<file path="src/rtl/pixel_cfg_pkg.sv">
// Shared configuration for the pixel-chip frame capture path.
//   K28_5         : default frame header byte (K28.5 comma, 0xBC)
//   cap_state_t   : capture FSM state encoding
//   word_bytes()  : bytes packed into one FIFO word
package pixel_cfg_pkg;

  localparam logic [7:0] K28_5 = 8'hBC;

  typedef enum logic [1:0] {
    ST_IDLE    = 2'd0,
    ST_ARMED   = 2'd1,
    ST_CAPTURE = 2'd2,
    ST_FINISH  = 2'd3
  } cap_state_t;

  function automatic int word_bytes(input int fifo_w, input int byte_w);
    return fifo_w / byte_w;
  endfunction

endpackage

</file>
<file path="src/rtl/frame_aligner.sv">
// Frame aligner: tracks the byte position inside a frame and locks onto the
// periodic header byte.
//   clk, rst_n   : clock, synchronous active-low reset
//   din          : incoming parallel byte
//   locked       : registered, alignment held
//   frame_start  : header byte sampled at position 0 while locked
//   frame_end    : last byte of a frame sampled while locked
//   sync_err     : non-header byte at position 0 while locked (lock drops
//                  on the following cycle)
module frame_aligner
  import pixel_cfg_pkg::*;
#(
  parameter int                BYTE_W      = 8,
  parameter int                FRAME_BYTES = 48,
  parameter int                SYNC_FRAMES = 2,
  parameter logic [BYTE_W-1:0] HEADER      = BYTE_W'(K28_5)
) (
  input  logic              clk,
  input  logic              rst_n,
  input  logic [BYTE_W-1:0] din,
  output logic              locked,
  output logic              frame_start,
  output logic              frame_end,
  output logic              sync_err
);

  localparam int POS_W = (FRAME_BYTES > 1) ? $clog2(FRAME_BYTES) : 1;
  localparam int CNT_W = $clog2(SYNC_FRAMES + 1);
  localparam logic [POS_W-1:0] LAST_POS      = POS_W'(FRAME_BYTES - 1);
  localparam logic [POS_W-1:0] POS_AFTER_HDR = (FRAME_BYTES > 1) ? POS_W'(1) : '0;
  localparam logic [CNT_W-1:0] SYNC_N        = CNT_W'(SYNC_FRAMES);

  logic [POS_W-1:0] pos;
  logic [POS_W-1:0] pos_next;
  logic [CNT_W-1:0] hdr_ok;
  logic [CNT_W-1:0] hdr_inc;
  logic             is_hdr;
  logic             at_zero;

  assign is_hdr   = (din == HEADER);
  assign at_zero  = (pos == '0);
  assign pos_next = (pos == LAST_POS) ? '0 : pos + POS_W'(1);
  assign hdr_inc  = hdr_ok + CNT_W'(1);

  assign frame_start = locked & at_zero & is_hdr;
  assign frame_end   = locked & (pos == LAST_POS);
  assign sync_err    = locked & at_zero & ~is_hdr;

  always_ff @(posedge clk) begin
    if (!rst_n) begin
      pos    <= '0;
      hdr_ok <= '0;
      locked <= 1'b0;
    end else if (locked) begin
      // Headers away from position 0 are payload; only position 0 matters.
      pos <= pos_next;
      if (sync_err) begin
        locked <= 1'b0;
        hdr_ok <= '0;
      end
    end else if (hdr_ok == '0) begin
      // Not tracking yet: any header byte defines the frame phase.
      pos <= pos_next;
      if (is_hdr) begin
        pos    <= POS_AFTER_HDR;
        hdr_ok <= CNT_W'(1);
        if (SYNC_N == CNT_W'(1)) locked <= 1'b1;
      end
    end else begin
      pos <= pos_next;
      if (at_zero) begin
        if (is_hdr) begin
          hdr_ok <= hdr_inc;
          if (hdr_inc == SYNC_N) locked <= 1'b1;
        end else begin
          hdr_ok <= '0;
        end
      end
    end
  end

endmodule

</file>
<file path="src/rtl/frame_capture_pkt.sv">
// Pixel-chip frame capture: aligns to the frame header and packs a counted
// number of frames (or a continuous stream) into FIFO words, first byte in
// the most significant position.
//   clk, rst_n   : clock, synchronous active-low reset
//   din          : parallel pixel data, din[BYTE_W-1] is fd0
//   start/stop   : single-cycle capture request / continuous-mode stop
//   mode         : 0 counted (n_frames, 0 means 1), 1 continuous
//   fifo_full    : readout FIFO full flag
//   fifo_wr_en   : one-cycle write strobe with fifo_din
//   locked, busy, done, lock_lost, overflow, frames_done : status
module frame_capture_pkt
  import pixel_cfg_pkg::*;
#(
  parameter int                BYTE_W      = 8,
  parameter int                FIFO_WIDTH  = 32,
  parameter int                FRAME_BYTES = 48,
  parameter int                NFRAME_W    = 16,
  parameter int                SYNC_FRAMES = 2,
  parameter logic [BYTE_W-1:0] HEADER      = BYTE_W'(K28_5)
) (
  input  logic                  clk,
  input  logic                  rst_n,
  input  logic [BYTE_W-1:0]     din,
  input  logic                  start,
  input  logic                  stop,
  input  logic                  mode,
  input  logic [NFRAME_W-1:0]   n_frames,
  input  logic                  fifo_full,
  output logic                  fifo_wr_en,
  output logic [FIFO_WIDTH-1:0] fifo_din,
  output logic                  locked,
  output logic                  busy,
  output logic                  done,
  output logic                  lock_lost,
  output logic                  overflow,
  output logic [NFRAME_W-1:0]   frames_done
);

  localparam int WB   = word_bytes(FIFO_WIDTH, BYTE_W);
  localparam int WC_W = (WB > 1) ? $clog2(WB) : 1;
  localparam logic [WC_W-1:0] WC_LAST = WC_W'(WB - 1);

  if ((FIFO_WIDTH % BYTE_W) != 0) begin : g_chk_fifo_width
    $error("FIFO_WIDTH must be a multiple of BYTE_W");
  end
  if ((FRAME_BYTES % WB) != 0) begin : g_chk_frame_bytes
    $error("FRAME_BYTES must be a multiple of FIFO_WIDTH/BYTE_W");
  end
  if (SYNC_FRAMES < 1) begin : g_chk_sync
    $error("SYNC_FRAMES must be at least 1");
  end

  logic frame_start;
  logic frame_end;
  logic sync_err;

  frame_aligner #(
    .BYTE_W      (BYTE_W),
    .FRAME_BYTES (FRAME_BYTES),
    .SYNC_FRAMES (SYNC_FRAMES),
    .HEADER      (HEADER)
  ) u_aligner (
    .clk         (clk),
    .rst_n       (rst_n),
    .din         (din),
    .locked      (locked),
    .frame_start (frame_start),
    .frame_end   (frame_end),
    .sync_err    (sync_err)
  );

  cap_state_t            state;
  logic                  mode_lat;
  logic [NFRAME_W-1:0]   n_lat;
  logic                  stop_seen;
  logic [WC_W-1:0]       wcnt;
  logic [FIFO_WIDTH-1:0] sreg;
  logic [FIFO_WIDTH-1:0] word_next;
  logic [NFRAME_W-1:0]   frames_inc;
  logic                  take;
  logic                  word_done;
  logic                  frame_done_now;
  logic                  last_frame;

  // Byte accepted into the packer: the aligned header that opens a capture,
  // then every byte until the capture ends. A byte that breaks sync is never
  // packed, so the word it would have started is discarded.
  assign take = ((state == ST_ARMED)   & frame_start) |
                ((state == ST_CAPTURE) & ~sync_err);

  assign word_next      = (sreg << BYTE_W) | FIFO_WIDTH'(din);
  assign word_done      = take & (wcnt == WC_LAST);
  assign frame_done_now = take & frame_end;
  assign frames_inc     = (frames_done == '1) ? frames_done
                                              : frames_done + NFRAME_W'(1);
  assign last_frame     = frame_done_now &
                          (mode_lat ? (stop_seen | stop) : (frames_inc == n_lat));

  // Packing shift register: data only, always fully overwritten per word.
  always_ff @(posedge clk) begin
    if (take) sreg <= word_next;
  end

  always_ff @(posedge clk) begin
    if (!rst_n) begin
      state       <= ST_IDLE;
      mode_lat    <= 1'b0;
      n_lat       <= '0;
      stop_seen   <= 1'b0;
      wcnt        <= '0;
      busy        <= 1'b0;
      done        <= 1'b0;
      lock_lost   <= 1'b0;
      overflow    <= 1'b0;
      frames_done <= '0;
      fifo_wr_en  <= 1'b0;
      fifo_din    <= '0;
    end else begin
      fifo_wr_en <= 1'b0;
      done       <= 1'b0;

      case (state)
        ST_IDLE: begin
          // stop arriving with start is deliberately not latched.
          if (start) begin
            mode_lat    <= mode;
            n_lat       <= (n_frames == '0) ? NFRAME_W'(1) : n_frames;
            stop_seen   <= 1'b0;
            lock_lost   <= 1'b0;
            overflow    <= 1'b0;
            frames_done <= '0;
            wcnt        <= '0;
            busy        <= 1'b1;
            state       <= ST_ARMED;
          end
        end
        ST_ARMED: begin
          if (mode_lat && stop) stop_seen <= 1'b1;
          if (sync_err) begin
            lock_lost <= 1'b1;
            state     <= ST_FINISH;
          end else if (last_frame) begin
            state <= ST_FINISH;
          end else if (frame_start) begin
            state <= ST_CAPTURE;
          end
        end
        ST_CAPTURE: begin
          if (mode_lat && stop) stop_seen <= 1'b1;
          if (sync_err) begin
            lock_lost <= 1'b1;
            wcnt      <= '0;
            state     <= ST_FINISH;
          end else if (last_frame) begin
            state <= ST_FINISH;
          end
        end
        ST_FINISH: begin
          done  <= 1'b1;
          busy  <= 1'b0;
          state <= ST_IDLE;
        end
        default: state <= ST_IDLE;
      endcase

      // Word completion and frame accounting for accepted bytes.
      if (take) begin
        wcnt <= word_done ? '0 : wcnt + WC_W'(1);
        if (word_done) begin
          if (fifo_full) begin
            overflow <= 1'b1;
          end else begin
            fifo_wr_en <= 1'b1;
            fifo_din   <= word_next;
          end
        end
        if (frame_done_now) frames_done <= frames_inc;
      end
    end
  end

endmodule

</file>
<file path="config.mk">
export PLATFORM = asap7
export DESIGN_NAME = frame_capture_pkt
export DESIGN_NICKNAME = d
export VERILOG_FILES = /design/src/rtl/pixel_cfg_pkg.sv /design/src/rtl/frame_aligner.sv /design/src/rtl/frame_capture_pkt.sv
export SDC_FILE = /design/constraint.sdc
export NUM_CORES = 1
export LEC_CHECK = 0
export ABC_AREA = 1
export BUFFER_PORTS_ARGS = -buffer_cell BUFx2_ASAP7_75t_R
export CORE_UTILIZATION = 50
export CORNER = TC
export CTS_BUF_LIST = BUFx4_ASAP7_75t_R
export DETAILED_ROUTE_END_ITERATION = 8
export GPL_TIMING_DRIVEN = 0
export HOLD_SLACK_MARGIN = 10.0
export PLACE_DENSITY_LB_ADDON = 0.25
export SLEW_MARGIN = 20
export SYNTH_ARGS = -nofsm -noshare
export SYNTH_HDL_FRONTEND = slang
export SYNTH_SLANG_ARGS = --single-unit
</file>
<file path="constraint.sdc">
# times in ps, capacitances in fF
create_clock -name clk -period 360 [get_ports clk]
set_clock_uncertainty 20 [all_clocks]
set_input_delay 72 -clock clk [delete_from_list [all_inputs] [get_ports clk]]
set_output_delay 72 -clock clk [all_outputs]
set_load 2 [all_outputs]
</file>
; After elaboration in Yosys (flattened, before gate mapping)
; Cells that the tools add are included.
; W data, S select, Z words.
[totals]
ff_bits = 108
out_inout_bits = 54
elab_cells = 120
[classes]
add_sub_neg = 4
eq_ne = 18
muxes = 48
bitwise_logic = 15
reduce_logical = 19
[ops]
columns = op, n
row1 = $mux W16, 6
row2 = $or A32 B8 Y32, 1
row3 = $mux W2, 15
row4 = $mux W6, 4
row5 = $reduce_and A3 Y1, 7
row6 = $mux W1, 18
row7 = $add A16 B1 Y16 const B, 1
row8 = $eq A16 B16 Y1, 1
row9 = $eq A16 B16 Y1 const B, 1
row10 = $logic_not A16 Y1, 1
row11 = $and A1 B1 Y1, 9
row12 = $ne A3 B3 Y1 const B, 3
row13 = $eq A2 B2 Y1 const B, 4
row14 = $eq A8 B8 Y1 const B, 1
row15 = $pmux W2 S4, 1
row16 = $add A6 B1 Y6 const B, 1
row17 = $eq A6 B6 Y1 const B, 1
row18 = $logic_not A6 Y1, 1
row19 = $pmux W1 S2, 3
row20 = $reduce_bool A3 Y1, 2
row21 = $add A2 B1 Y2 const B, 2
row22 = $logic_not A2 Y1, 2
row23 = $ne A2 B1 Y1 const B, 2
row24 = $ne A2 B2 Y1 const B, 2
row25 = 10 further kinds, 15

; Depth between registers and ports, before layout
; Gate-level depths: netlist of the first run.
[depth]
depth_word = 11
mapped_depth = 14
ltp_nobuf = 13

; Hierarchy
; From an unflattened synthesis of the first run, not the netlist that was laid out.
[hier_totals]
hier_cells = 668
hier_area_um2 = 81.196
[by_module_without_submodules]
columns = module, instances, cells_each, area_per_inst_um2, seq_area_each_um2
row1 = frame_capture_pkt, 1, 588, 71.529, 28.868
row2 = frame_aligner, 1, 80, 9.667, 2.624

; Worst setup path after synthesis of the first run
; Ideal clock, no wire load.
[synth_timing]
kind = reg2reg
startpoint = register frames_done[1]
endpoint = register state[0]
setup_time_ps = 20.7
arrival_ps = 340.9
t_required_ps = 319.3
path_slack_ps = -21.6
path_stages_with_launch = 14
path_buffers = 1
path_cell_list = DFFHQNx1 -> NOR2x2 -> NAND2x2 -> NOR2x2 -> NAND2x2 -> BUFx3 -> OAI21x1 -> XOR2x2 -> OAI21x1 -> NOR2x1 -> NAND2x1 -> OAI21x1 -> NAND2x1 -> AOI21x1
[synth_between]
elab_chain_cells = 8
elab_cells_between_ends = 12
cone_classes = add/sub: 1 / eq/ne: 4 / mux: 5 / bitwise: 1 / reduce/logical: 1
[synth_lines]
columns = element, line_no
row1 = from (decl), frame_capture_pkt.sv:36  ; output logic [NFRAME_W-1:0] frames_done
row2 = from (signal assigned), frame_capture_pkt.sv:177  ; if (frame_done_now) frames_done <= frames_inc;
row3 = $add A16 B1 Y16 / $eq A16 B16 Y1 (equally long branches), "frame_capture_pkt.sv:95, frame_capture_pkt.sv:94"
row4 = $mux W16 (*), frame_capture_pkt.sv:94  ; assign frames_inc = (frames_done == '1) ? frames_done
row5 = $eq A16 B16 Y1 (*), frame_capture_pkt.sv:97  ; (mode_lat ? (stop_seen | stop) : (frames_inc == n_lat));
row6 = $mux W1 (*), frame_capture_pkt.sv:97
row7 = $and A1 B1 Y1 (*), frame_capture_pkt.sv:96  ; assign last_frame = frame_done_now &
row8 = $mux W2, frame_capture_pkt.sv:142  ; end else if (last_frame) begin
row9 = $mux W2, frame_capture_pkt.sv:139  ; if (sync_err) begin
row10 = $pmux W2 S4, frame_capture_pkt.sv:122  ; case (state)
row11 = to (signal assigned), frame_capture_pkt.sv:141  ; state <= ST_FINISH;
row12 = to (signal assigned), frame_capture_pkt.sv:143  ; state <= ST_FINISH;
row13 = to (signal assigned), frame_capture_pkt.sv:145  ; state <= ST_CAPTURE;
row14 = to (decl), frame_capture_pkt.sv:72  ; cap_state_t state;
; Mark *: on every way between the ends. The rest lies on a longest branch, timed or not.
; A chain may end at the register's enable or synchronous reset.

; Final worst setup path of the first run
[layout_timing]
startpoint = register u_aligner.pos[4]
endpoint = register fifo_din[23]
[layout_between]
elab_chain_cells = 8
elab_cells_between_ends = 10
cone_classes = bitwise: 8 / reduce/logical: 2
[layout_lines]
columns = element, line_no
row1 = from (decl), frame_aligner.sv:33  ; logic [POS_W-1:0] pos;
row2 = from (signal assigned), frame_aligner.sv:56  ; pos <= pos_next;
row3 = from (signal assigned), frame_aligner.sv:63  ; pos <= pos_next;
row4 = from (signal assigned), frame_aligner.sv:70  ; pos <= pos_next;
row5 = $logic_not A6 Y1 (*), frame_aligner.sv:41  ; assign at_zero = (pos == '0);
row6 = $and A1 B1 Y1 (*), "frame_aligner.sv:45, frame_aligner.sv:47"
row7 = $and A1 B1 Y1, frame_aligner.sv:47  ; assign sync_err = locked & at_zero & ~is_hdr;
row8 = $not A1 Y1, frame_capture_pkt.sv:89  ; ((state == ST_CAPTURE) & ~sync_err);
row9 = $and A1 B1 Y1, frame_capture_pkt.sv:89
row10 = $or A1 B1 Y1 (*), frame_capture_pkt.sv:88  ; assign take = ((state == ST_ARMED) & frame_start) |
row11 = $and A1 B1 Y1, frame_capture_pkt.sv:92  ; assign word_done = take & (wcnt == WC_LAST);
row12 = $reduce_and A3 Y1 (no source line) (*), -
row13 = to (signal assigned), frame_capture_pkt.sv:174  ; fifo_din <= word_next;
row14 = to (decl), frame_capture_pkt.sv:30  ; output logic [FIFO_WIDTH-1:0] fifo_din,
; Marked as above.

==> results.ini, run 1 <==
[yosys]
syn_inst=652
syn_area_sq_um=80.0
ys_warn_count=1
synth-compound-area-share_pct=26.9
syn_area_per_cell_sq_um=0.123
synth_cell_types=31
ys_ff_latch=108
syn_nets=682
synth_comb_area_leader=compound AO/OA/AOI/OAI gates
synth-xor-area-share_pct=2.81
synthAdderAreaFrac_pct=0
seq_area_frac_synth_pct=39.4
synthSimpleGateAreaFrac_pct=20.3

[critical_path]
reg2reg_from=u_aligner.pos[4]$_SDFF_PN0_
r2r-end=fifo_din[23]$_SDFFE_PN0P_
path_buf_inv=4
cp_max_fo=5
ff2ff_path_depth=12
cp_slowest_cell=DFFHQNx1
crit_path_end_kind=flop
crit_cells=12
crit_top_cell=AOI21x1
cpPeakStageDelay_ps=65
crit_start=u_aligner.pos[4]$_SDFF_PN0_
critPathCapture=fifo_din[23]$_SDFFE_PN0P_
cp_top_family=simple AND/OR/NAND/NOR gates
worst_ep_required_time_ps=396
critPathLaunchType=flop
crit_path_cell_trace=INVx2 -> OR4x1 -> NOR2x2 -> NAND2x2 -> AOI21x1 -> AND3x1 -> INVx1 -> OR2x2 -> BUFx3 -> BUFx12f -> AOI21x1 -> OA21x2
path_class=reg -> reg
rrSetupSlack_ps=1
crit_arrival_ps=395

[pwr]
total_leakage_power_nw=94.7
pwr_density_cell_mw_per_mm2=8670
ir_drop_mv=2.94
total_power_uw=822

[route]
wl_microns=1620
drtIter0Drc=112
drcViolationCount=0
vias=5798
drt-pass1-iter-count=3
ant_nets=0
detail_route.vias_per_cell=6.49
wl_per_cell_microns=1.82

[sta]
finalCritPeriodShare_pct=99.7
worst_pin_slew_ps=65.2
fmax_mhz=2790
hold_violations=0
setup_tns_ps=0
slew_violations=0
rsz0062_at_grt=true
fin_crit_ps=359
slew_headroom_pct=79.6
setup_viol=0

[final_layout]
final_util_pct=60.7
fin_area_sq_um=94.9
final_nets=827
n_antenna_cell=0
drive_gt1_share_pct=38.5
instances_no_fill=894
layout_commonest_cell=BUFx2
syn2layout_area_growth_pct=18.6
final_cell_mix=BUFx2 (120), INVx1 (119), DFFHQNx1 (106), OA21x2 (75), NOR2x1 (63)
fillCellCount=842

[min_path]
hold_class=in -> reg

[clock_network]
clk_path_buf_depth=2
root_buffer=BUFx4
htreeDepth=3
cts_made_buffers=9
path_clk_slew_ps=29
cts_tree=built
clk_latency_ps=68
clkSinkCount=108

[floorplan]
chipWidth_microns=14.7
core_sq_um=156
io_pins=84
die_y_microns=14.7
start_util_pct=51.2
die-area_sq_um=215
rows=46

[placement]
io_buffers=82
dpl.hpwl_microns=1240
gp_congestion=0.576
post-place-cells=826
place_area_sq_um=88.8

[grt]
grt_first_pass_wirelength_microns=2540
grt-ovfl-total=0
grt_usage_pct=9.27
grt_max_degree=18
grt_pass1_vias=5473

[job]
maxCapViolCount=0

[status]
status=finished clean

[Yosys cell counts, drive strengths merged]
cell type | instances | area [sq um]
AND2 | 17 | 1.49
AND3 | 29 | 2.54
AND4 | 3 | 0.306
AO21 | 44 | 3.85
AOI21 | 56 | 6.53
AOI211 | 5 | 0.875
AOI221 | 2 | 0.408
BUF | 30 | 2.90
DFFHQN | 108 | 31.5
INV | 125 | 5.57
NAND2 | 37 | 3.53
NAND3 | 2 | 0.321
NOR2 | 68 | 6.18
NOR3 | 3 | 0.481
OA21 | 75 | 7.65
OA211 | 3 | 0.350
OAI21 | 16 | 1.87
OR2 | 2 | 0.175
OR3 | 7 | 0.612
OR4 | 4 | 0.408
OR5 | 2 | 0.233
XNOR2 | 2 | 0.321
XOR2 | 12 | 1.92
[power by group]
group          leakage [nW]  switching [mW]  internal, mW  total (mW)
clock                  1.76           0.120        0.0581       0.178
sequential             24.1          0.0288         0.434       0.463
combinational          68.8          0.0953        0.0865       0.182
[worst min-delay path by stage]
stage / start / to / slack (ps) / cells after the start
final: start / stop_seen$_SDFFE_PN0P_ / 18 / 3
after global routing: start / stop_seen$_SDFFE_PN0P_ / 13 / 3
after global placement: sreg[23]$_DFFE_PP_ / sreg[23]$_DFFE_PP_ / 45 / 2
after CTS: start / stop_seen$_SDFFE_PN0P_ / 15 / 3
after floorplan: n_lat[0]$_SDFFE_PN0P_ / n_lat[0]$_SDFFE_PN0P_ / 43 / 1
after detailed placement: sreg[17]$_DFFE_PP_ / sreg[17]$_DFFE_PP_ / 46 / 2
[state kept, by name, summed over array words and instances, names as in the netlist]
register and flops:
busy 1, done 1, fifo_din 32, fifo_wr_en 1, frames_done 16, lock_lost 1, mode_lat 1, n_lat 16
overflow 1, sreg 24, state 2, stop_seen 1, u_aligner.hdr_ok 2, u_aligner.locked 1, u_aligner.pos 6, wcnt 2
[stage by stage]
stage	setup slack [ps]	hold WS (ps)
after floorplan	-11.3	42.7
after global placement	-34.1	45.4
after detailed placement	-41.4	45.5
after CTS	-3.15	14.9
after global routing	-12.8	13.3
final	0.975	17.7
[final cells by class]
cell class                      instances  area [sq um]  area share [%]
Inverter                              125          5.60            5.90
Sequential cell                       108          31.5            33.2
Buffer                                 30          3.05            3.21
Tap cell                               92          2.68            2.83
Multi-Input combinational cell        389          40.1            42.3
Clock buffer                           10          1.02            1.08
Timing Repair Buffer                  134          10.4            11.0
Clock inverter                          6         0.496           0.522
[cells by family after synthesis]
kind of cell / count (synthesis)
AO/OA/AOI/OAI: 201
AND/OR/NAND/NOR: 174
buffers and inverters: 155
flip-flops: 108
XOR/XNOR: 14
[worst reg2reg max path: stages (launching register included)]
cell and delay, ps:
DFFHQNx1 65, INVx2 13, OR4x1 49, NOR2x2 18
NAND2x2 15, AOI21x1 17, AND3x1 30, INVx1 12
OR2x2 28, BUFx3 26, BUFx12f 21, AOI21x1 12
OA21x2 23
[routing by layer]
layer | up-vias | wire (microns) | GRT usage [%] | share of wire (%)
M1 | 2368 | - | - | -
M2 | 3086 | 628 | 20.5 | 39
M3 | 284 | 803 | 19.2 | 49
M4 | 60 | 134 | 2.25 | 8.3
M5 | 0 | 58 | 3.01 | 3.6
M6 | 0 | 0 | 0 | 0
M7 | - | 0 | 0 | 0
[timing repair]
item	CTS	global route
hold buffers	25	0
endpoints found under the hold margin	25	0
pin swaps	5	7
setup buffers	17	8
endpoints found under the setup margin	50	50
gates resized for setup	4	10
gates cloned	0	3
No activity file was read; power rests on OpenSTA's default activity.
==> run 2: changes to the inputs <==
--- a/config.mk
+++ b/config.mk
@@ -10,6 +10,7 @@
 export CORE_UTILIZATION = 50
 export CORNER = TC
 export CTS_BUF_LIST = BUFx4_ASAP7_75t_R
+export CTS_CLUSTER_SIZE = 14
 export DETAILED_ROUTE_END_ITERATION = 8
 export GPL_TIMING_DRIVEN = 0
 export HOLD_SLACK_MARGIN = 10.0
@@ -17,4 +18,6 @@
 export SLEW_MARGIN = 20
 export SYNTH_ARGS = -nofsm -noshare
 export SYNTH_HDL_FRONTEND = slang
+export SYNTH_HIERARCHICAL = 1
+export SYNTH_MINIMUM_KEEP_SIZE = 0
 export SYNTH_SLANG_ARGS = --single-unit
==> results.ini, run 2 <==
[status]
status=finished, violations left
failed_checks=setup timing

[sta]
finalCritPeriodShare_pct=110  ; +10 points
fin_crit_ps=397  ; +37.7 ps
slew_headroom_pct=79.1  ; -0.49 points
hold_violations=0  ; unchanged
slew_violations=0  ; unchanged
setup_viol=52  ; +52
worst_pin_slew_ps=66.8  ; +1.57 ps
rsz0062_at_grt=true
setup_ws_ps=-36.7  ; -37.7 ps
fmax_mhz=2520  ; -9.5%

[pwr]
internal-power_uw=725  ; +25%
p_seq_share_pct=45.1  ; -11 points
combinationalPowerShare_pct=37.1  ; +15 points
sw_frac_of_total_pct=32.3  ; +2.7 points
p_sw_uw=347  ; +42%
ir_drop_mv=4.06  ; +38%
total_leakage_power_nw=110  ; +16%
pwr_density_cell_mw_per_mm2=10400  ; +20%
clkPwrFrac_pct=17.8  ; -3.8 points

[yosys]
synth_area_leaders=DFFHQNx1 (39%), NAND2x1 (8.8%), INVx1 (6.6%), OA211x2 (5.2%), AO21x1 (4.5%)
synth_cell_types=31  ; unchanged
syn_inst=668  ; +2.5%
synth_comb_area_leader=simple AND/OR/NAND/NOR gates
ys_warn_count=33  ; +32
synth-compound-area-share_pct=20.6  ; -6.3 points
syn_area_sq_um=81.2  ; +1.5%
synthSimpleGateAreaFrac_pct=26.5  ; +6.2 points
synthFlopType=DFFHQNx1
seq_area_frac_synth_pct=38.8  ; -0.57 points
synthAdderAreaFrac_pct=0  ; unchanged
synthArstFlopShare_pct=0  ; unchanged
syn_area_per_cell_sq_um=0.122  ; -0.95%
yosys-top-cells-count=INVx1 (122), DFFHQNx1 (108), NAND2x1 (82)
synth-xor-area-share_pct=3.95  ; +1.1 points
ys_ff_latch=108  ; unchanged
yosysTopAreaCellShare_pct=38.8  ; -0.57 points
yosys.area.top_type=DFFHQNx1
synth_most_common_cell=INVx1
syn_nets=698  ; +2.3%

[clock_network]
clk_path_buf_depth=2  ; unchanged
path_clk_slew_ps=34  ; +5 ps
cts_made_buffers=9  ; unchanged
root_buffer=BUFx4
cts_tree=built
htreeDepth=3  ; unchanged
clkSinkCount=108  ; unchanged
clk_latency_ps=71  ; +4 ps

[critical_path]
rrSetupSlack_ps=-37  ; -38 ps
cp_max_fo=4  ; -1
crit_path_end_kind=flop
crit_arrival_ps=434  ; +39 ps
path_class=reg -> reg
critPathLaunchType=flop
worst_ep_required_time_ps=398  ; about the same

[placement]
dpl.hpwl_microns=1260  ; +2.0%
io_buffers=83  ; +1.2%
post-place-cells=843  ; +2.1%
place_area_sq_um=92.4  ; +4.1%
gp_congestion=0.538  ; -6.6%

[final_layout]
largest-register=fifo_din
instances_no_fill=929  ; +3.9%
drive_gt1_share_pct=45.4  ; +6.9 points
layout_commonest_cell=BUFx2
fin_area_sq_um=103  ; +8.4%
syn2layout_area_growth_pct=26.7
final_util_pct=65.3  ; +4.5 points
final_cell_mix=BUFx2 (127), INVx1 (118), DFFHQNx1 (107), NAND2x1 (59), AO21x1 (42)
final_nets=862  ; +4.2%
reg_top3=fifo_din x32, sreg x24
n_antenna_cell=0  ; unchanged
largest_reg_flops=32  ; unchanged

[floorplan]
core_sq_um=158  ; +0.86%
die-area_sq_um=217  ; +1.3%
die_y_microns=14.7  ; +0.63%
start_util_pct=51.5  ; +0.31 points
io_pins=84  ; unchanged
rows=46  ; unchanged
chipWidth_microns=14.7  ; +0.63%

[grt]
grt_usage_pct=9.80  ; +0.54 points
grt_pass1_vias=5792  ; +5.8%
grt-ovfl-total=0  ; unchanged
grt_max_degree=20  ; +2
grt_first_pass_wirelength_microns=2720  ; +7.1%

[route]
wl_m3_microns=831  ; +3.5%
wl_microns=1730  ; +6.2%
wl_m2_microns=690  ; +9.9%
vias=6110  ; +5.4%
ant_nets=0  ; unchanged
drtIter0Drc=110  ; -1.8%
detail_route.vias_per_cell=6.58  ; +1.4%
drcViolationCount=0  ; unchanged
dr_wl_m4_microns=145  ; +8.2%
wl_per_cell_microns=1.86  ; +2.2%
drt-pass1-iter-count=7  ; +4

[min_path]
hold_class=in -> reg

[job]
maxCapViolCount=0  ; unchanged

==> run 2: cell types whose count changed after synthesis, moves of 12 or more <==
| cell | previous run | this run |
|---|---|---|
| OA21x2 | 75 | 35 |
| BUFx2 | 17 | 29 |
| NOR2x1 | 64 | 40 |
| AOI21x1 | 56 | 17 |
| AND2x2 | 17 | 36 |
| NAND2x1 | 32 | 82 |
| OA211x2 | 3 | 36 |
==> run 2: path summary, 6_finish.rpt <==
| kind | from | endpoint | depth (start not counted) |
|---|---|---|---|
| setup / recovery | frames_done[6]$_SDFF_PN0_ | state[1]$_SDFFE_PN0P_ | 14 |
| hold reg to reg | sreg[7]$_DFFE_PP_ | sreg[15]$_DFFE_PP_ | 2 |
| hold / removal | mode | mode_lat$_SDFFE_PN0P_ | 3 |
| setup reg to reg | frames_done[6]$_SDFF_PN0_ | state[1]$_SDFFE_PN0P_ | 14 |
==> run 2: timing repair <==
| action | CTS | global route |
|---|---|---|
| setup endpoints to repair | 78 | 78 |
| hold buffers | 23 | 3 |
| cloned | 5 | 3 |
| pin swaps | 15 | 24 |
| endpoints found under the hold margin | 25 | 3 |
| setup buffers | 36 | 3 |
| resized for setup | 27 | 35 |
==> run 2: kinds of logic after synthesis <==
kind of cell           count (synthesis)
AO/OA/AOI/OAI                        157
XOR/XNOR                              20
buffers and inverters                158
flip-flops                           108
AND/OR/NAND/NOR                      225
==> run 2: metrics by stage <==
step	hold WS, ps	setup slack, ps	power, mW	setup TNS (ps)
2_1_floorplan	42.4	-41.5	0.791	-1279
3_3_place_gp	45.3	-79.4	0.832	-3652
3_5_place_dp	45.2	-80.9	0.837	-3847
4_1_cts	10.4	-28.8	1.04	-778
5_1_grt	12.7	-45.7	1.10	-1719
6_report	16.9	-36.7	1.07	-1043
==> run 2: critical path, cell delays in order (launching register included) <==
cell	delay, ps
DFFHQNx1	74
NOR2x1	25
NAND2x1	25
NOR2x2	23
BUFx3	26
BUFx3	21
NAND3x1	13
NAND2x1	17
XOR2x2	30
NOR2x1	14
NAND3x1	13
OAI21x1	16
AOI21x1	19
NAND2x1	23
AND2x2	22
==> run 2: power by group through the flow <==
stage	Clock (mW)	Combinational (mW)	Sequential (mW)
3_5_place_dp	0	0.336	0.500
4_1_cts	0.192	0.362	0.483
2_1_floorplan	0	0.293	0.498
3_3_place_gp	0	0.333	0.500
5_1_grt	0.201	0.415	0.485
6_report	0.191	0.398	0.483
==> run 2: per-layer routing <==
metal  GRT usage, %  share of wire [%]
M2             23.0                 40
M3             19.5                 48
M4             2.50                8.4
M5             2.68                3.2
M6                0                  0
M7                0                  0
==> run 2: layout make-up <==
type / count / area (sq um)
tap: 92 / 2.68
clock buffer: 9 / 0.919
fill: 812 / 54.7
inverter: 126 / 5.69
buffer: 29 / 3.62
multi-input combinational: 402 / 43.5
timing repair buffer: 156 / 13.8
clock inverter: 7 / 1.11
sequential: 108 / 31.5
==> run 3: changes to the inputs <==
--- a/config.mk
+++ b/config.mk
@@ -7,7 +7,7 @@
 export LEC_CHECK = 0
 export ABC_AREA = 1
 export BUFFER_PORTS_ARGS = -buffer_cell BUFx2_ASAP7_75t_R
-export CORE_UTILIZATION = 50
+export CORE_UTILIZATION = 54
 export CORNER = TC
 export CTS_BUF_LIST = BUFx4_ASAP7_75t_R
 export CTS_CLUSTER_SIZE = 14
@@ -15,6 +15,7 @@
 export GPL_TIMING_DRIVEN = 0
 export HOLD_SLACK_MARGIN = 10.0
 export PLACE_DENSITY_LB_ADDON = 0.25
+export REMOVE_ABC_BUFFERS = 1
 export SLEW_MARGIN = 20
 export SYNTH_ARGS = -nofsm -noshare
 export SYNTH_HDL_FRONTEND = slang
==> results.ini, run 3 (same netlist as run 2, synthesis figures left out) <==
[clock_network]
clkSinkCount=108  ; unchanged
clk_path_buf_depth=2  ; unchanged
clk_latency_ps=69  ; -2 ps
root_buffer=BUFx4
cts_tree=built
htreeDepth=3  ; unchanged
path_clk_slew_ps=33  ; about the same
cts_made_buffers=9  ; unchanged

[pwr]
total_leakage_power_nw=108  ; -1.7%
sw_frac_of_total_pct=32.3  ; about the same
clkPwrFrac_pct=17.6  ; -0.2 points
pwr_density_cell_mw_per_mm2=10500  ; +0.57%
ir_drop_mv=3.34  ; -18%
total_power_mw=1.06  ; -1.1%
internal-power_uw=717  ; -1.1%
p_seq_share_pct=46.0  ; +0.9 points
combinationalPowerShare_pct=36.4  ; -0.7 points
p_sw_uw=343  ; -1.2%

[critical_path]
critPathLaunchType=flop
worst_ep_required_time_ps=395  ; -2 ps
reg2reg_from=u_aligner/pos[0]$_SDFF_PN0_
cp_slowest_cell=DFFHQNx1
crit_arrival_ps=465  ; +31 ps
path_class=reg -> reg
crit_path_end_kind=flop
crit_path_cell_trace=NAND2x1 -> NOR2x1 -> NAND2x1 -> INVx1 -> AND3x4 -> OR3x4 -> AND2x4 -> OR3x1 -> BUFx6f -> BUFx12f -> BUFx12f -> BUFx12f -> BUFx12f -> NAND2x2 -> OA211x2
ff2ff_path_depth=15  ; +1
cp_max_fo=6  ; +2
rrSetupSlack_ps=-70  ; -33 ps
r2r-end=fifo_din[13]$_SDFFE_PN0P_
cpPeakStageDelay_ps=61  ; -13 ps
crit_top_cell=BUFx12f

[final_layout]
n_antenna_cell=0  ; unchanged
final_nets=855  ; -0.81%
largest_reg_flops=32  ; unchanged
layout_commonest_cell=INVx1
drive_gt1_share_pct=43.0  ; -2.4 points
largest-register=fifo_din
syn2layout_area_growth_pct=24.5
final_cell_mix=INVx1 (118), BUFx2 (109), DFFHQNx1 (105), NAND2x1 (77), AO21x1 (42)
instances_no_fill=920  ; -0.97%
reg_top3=fifo_din x32, sreg x24

[min_path]
holdCritStartpoint=din[7]
whs_path_depth=2  ; -1
min_to=fifo_din[7]$_SDFFE_PN0P_
hold_class=in -> reg

[route]
wl_m2_microns=668  ; -3.2%
drcViolationCount=0  ; unchanged
wl_microns=1650  ; -4.5%
drt-pass1-iter-count=4  ; -3
wl_m3_microns=774  ; -6.9%
vias=6060  ; -0.82%
detail_route.vias_per_cell=6.59  ; +0.15%
ant_nets=0  ; unchanged
top_layer_used=M5
wl_per_cell_microns=1.79  ; -3.5%
dr_wl_m4_microns=148  ; +2.1%
drtIter0Drc=124  ; +13%

[sta]
slew_violations=0  ; unchanged
worst_pin_slew_ps=109  ; +42.2 ps
rsz0062_at_grt=true
finalCritPeriodShare_pct=119  ; +9.2 points
setup_viol=60  ; +15%
fin_crit_ps=430  ; +33.1 ps
slew_headroom_pct=66.0  ; -13 points
setup_ws_ps=-69.9  ; -33.1 ps
fmax_mhz=2330  ; -7.7%
hold_violations=0  ; unchanged

[grt]
grt_first_pass_wirelength_microns=2600  ; -4.2%
grt-ovfl-total=0  ; unchanged
grt_usage_pct=9.73  ; -0.070 points
grt_pass1_vias=5461  ; -5.7%
grt_max_degree=79  ; +300%

[status]
status=finished, violations left
failed_checks=setup timing

[floorplan]
chipWidth_microns=14.3  ; -3.3%
core_sq_um=148  ; -5.9%
io_pins=84  ; unchanged
rows=45  ; -2.2%
die_y_microns=14.3  ; -3.3%
die-area_sq_um=203  ; -6.4%
start_util_pct=54.8  ; +3.2 points

[placement]
post-place-cells=815  ; -3.3%
io_buffers=83  ; unchanged
dpl.hpwl_microns=1030  ; -18%
gp_congestion=0.554  ; +3.0%

[job]
maxCapViolCount=0  ; unchanged

## run 3: cell types whose count changed in the layout (fill, tap and decap cells not counted), moves of 2 or more
cell,delta
INVx8,+3
AND2x2,+3
NAND2x1,+18
DFFHQNx2,+2
BUFx6f,-4
BUFx4,+2
AND3x2,+2
BUFx3,+8
BUFx2,-18
NAND2x2,-18
DFFHQNx1,-2
AND2x4,-3
AND3x1,-2
## run 3: worst max-delay path, delay by kind of cell (launching register included)
family	cells	cell delay [ps]
AO/OA/AOI/OAI	1	28
buffers and inverters	6	107
flip-flops	1	61
AND/OR/NAND/NOR	8	196
## run 3: per-stage QoR
step / cell area, sq um / setup TNS [ps] / setup slack, ps / utilization (%) / hold WS [ps]
2_1_floorplan: 78.5 / -13425 / -240 / - / 42.3
4_1_cts: 98.0 / -3494 / -76.2 / 66.1 / 10.9
5_1_grt: 101 / -3763 / -81.9 / 68.2 / 10.5
6_report: 101 / -3076 / -69.9 / 68.2 / 16.5
3_5_place_dp: 88.1 / -15340 / -312 / 59.4 / 45.9
3_3_place_gp: 87.2 / -21118 / -347 / 58.8 / 45.2
## run 3: worst max-delay path by stage
stage,startpoint,slack [ps],cells after the start,endpoint
4_1_cts,u_aligner/pos[1]$_SDFF_PN0_,-76,15,fifo_din[30]$_SDFFE_PN0P_
6_report,u_aligner/pos[0]$_SDFF_PN0_,-70,15,fifo_din[13]$_SDFFE_PN0P_
2_1_floorplan,din[6],-240,10,fifo_din[0]$_SDFFE_PN0P_
3_3_place_gp,din[1],-347,11,fifo_din[30]$_SDFFE_PN0P_
5_1_grt,u_aligner/pos[0]$_SDFF_PN0_,-82,15,fifo_din[13]$_SDFFE_PN0P_
3_5_place_dp,din[0],-312,13,frames_done[12]$_SDFF_PN0_
## run 3: layout make-up
type	count	area (sq um)
Sequential cell	108	31.5
Fill cell	737	47.2
Clock inverter	6	0.802
Tap cell	90	2.62
Timing Repair Buffer	172	16.4
Clock buffer	10	1.02
Inverter	126	5.76
Multi-Input combinational cell	404	42.5
Timing Repair inverter	4	0.452
## run 3: what timing repair did
action,in CTS,in global routing
pin swaps,21,30
hold buffers,22,3
gates cloned,8,2
setup buffers,34,21
hold endpoints to repair,22,3
setup endpoints to repair,82,77
gates resized for setup,62,17
## run 3: power groups by stage
stage / sequential [mW] / combinational (mW) / clock, mW
floorplan: 0.501 / 0.269 / 0
global placement: 0.502 / 0.306 / 0
detailed placement: 0.503 / 0.309 / 0
CTS: 0.487 / 0.383 / 0.188
global route: 0.490 / 0.403 / 0.199
finish: 0.487 / 0.386 / 0.186
## run 3: per-layer routing
layer  global-route usage [%]  vias up
M5                       3.35        0
M4                       2.45       59
M7                          0        -
M2                       23.1     3206
M1                          -     2446
M3                       18.6      349
M6                          0        0
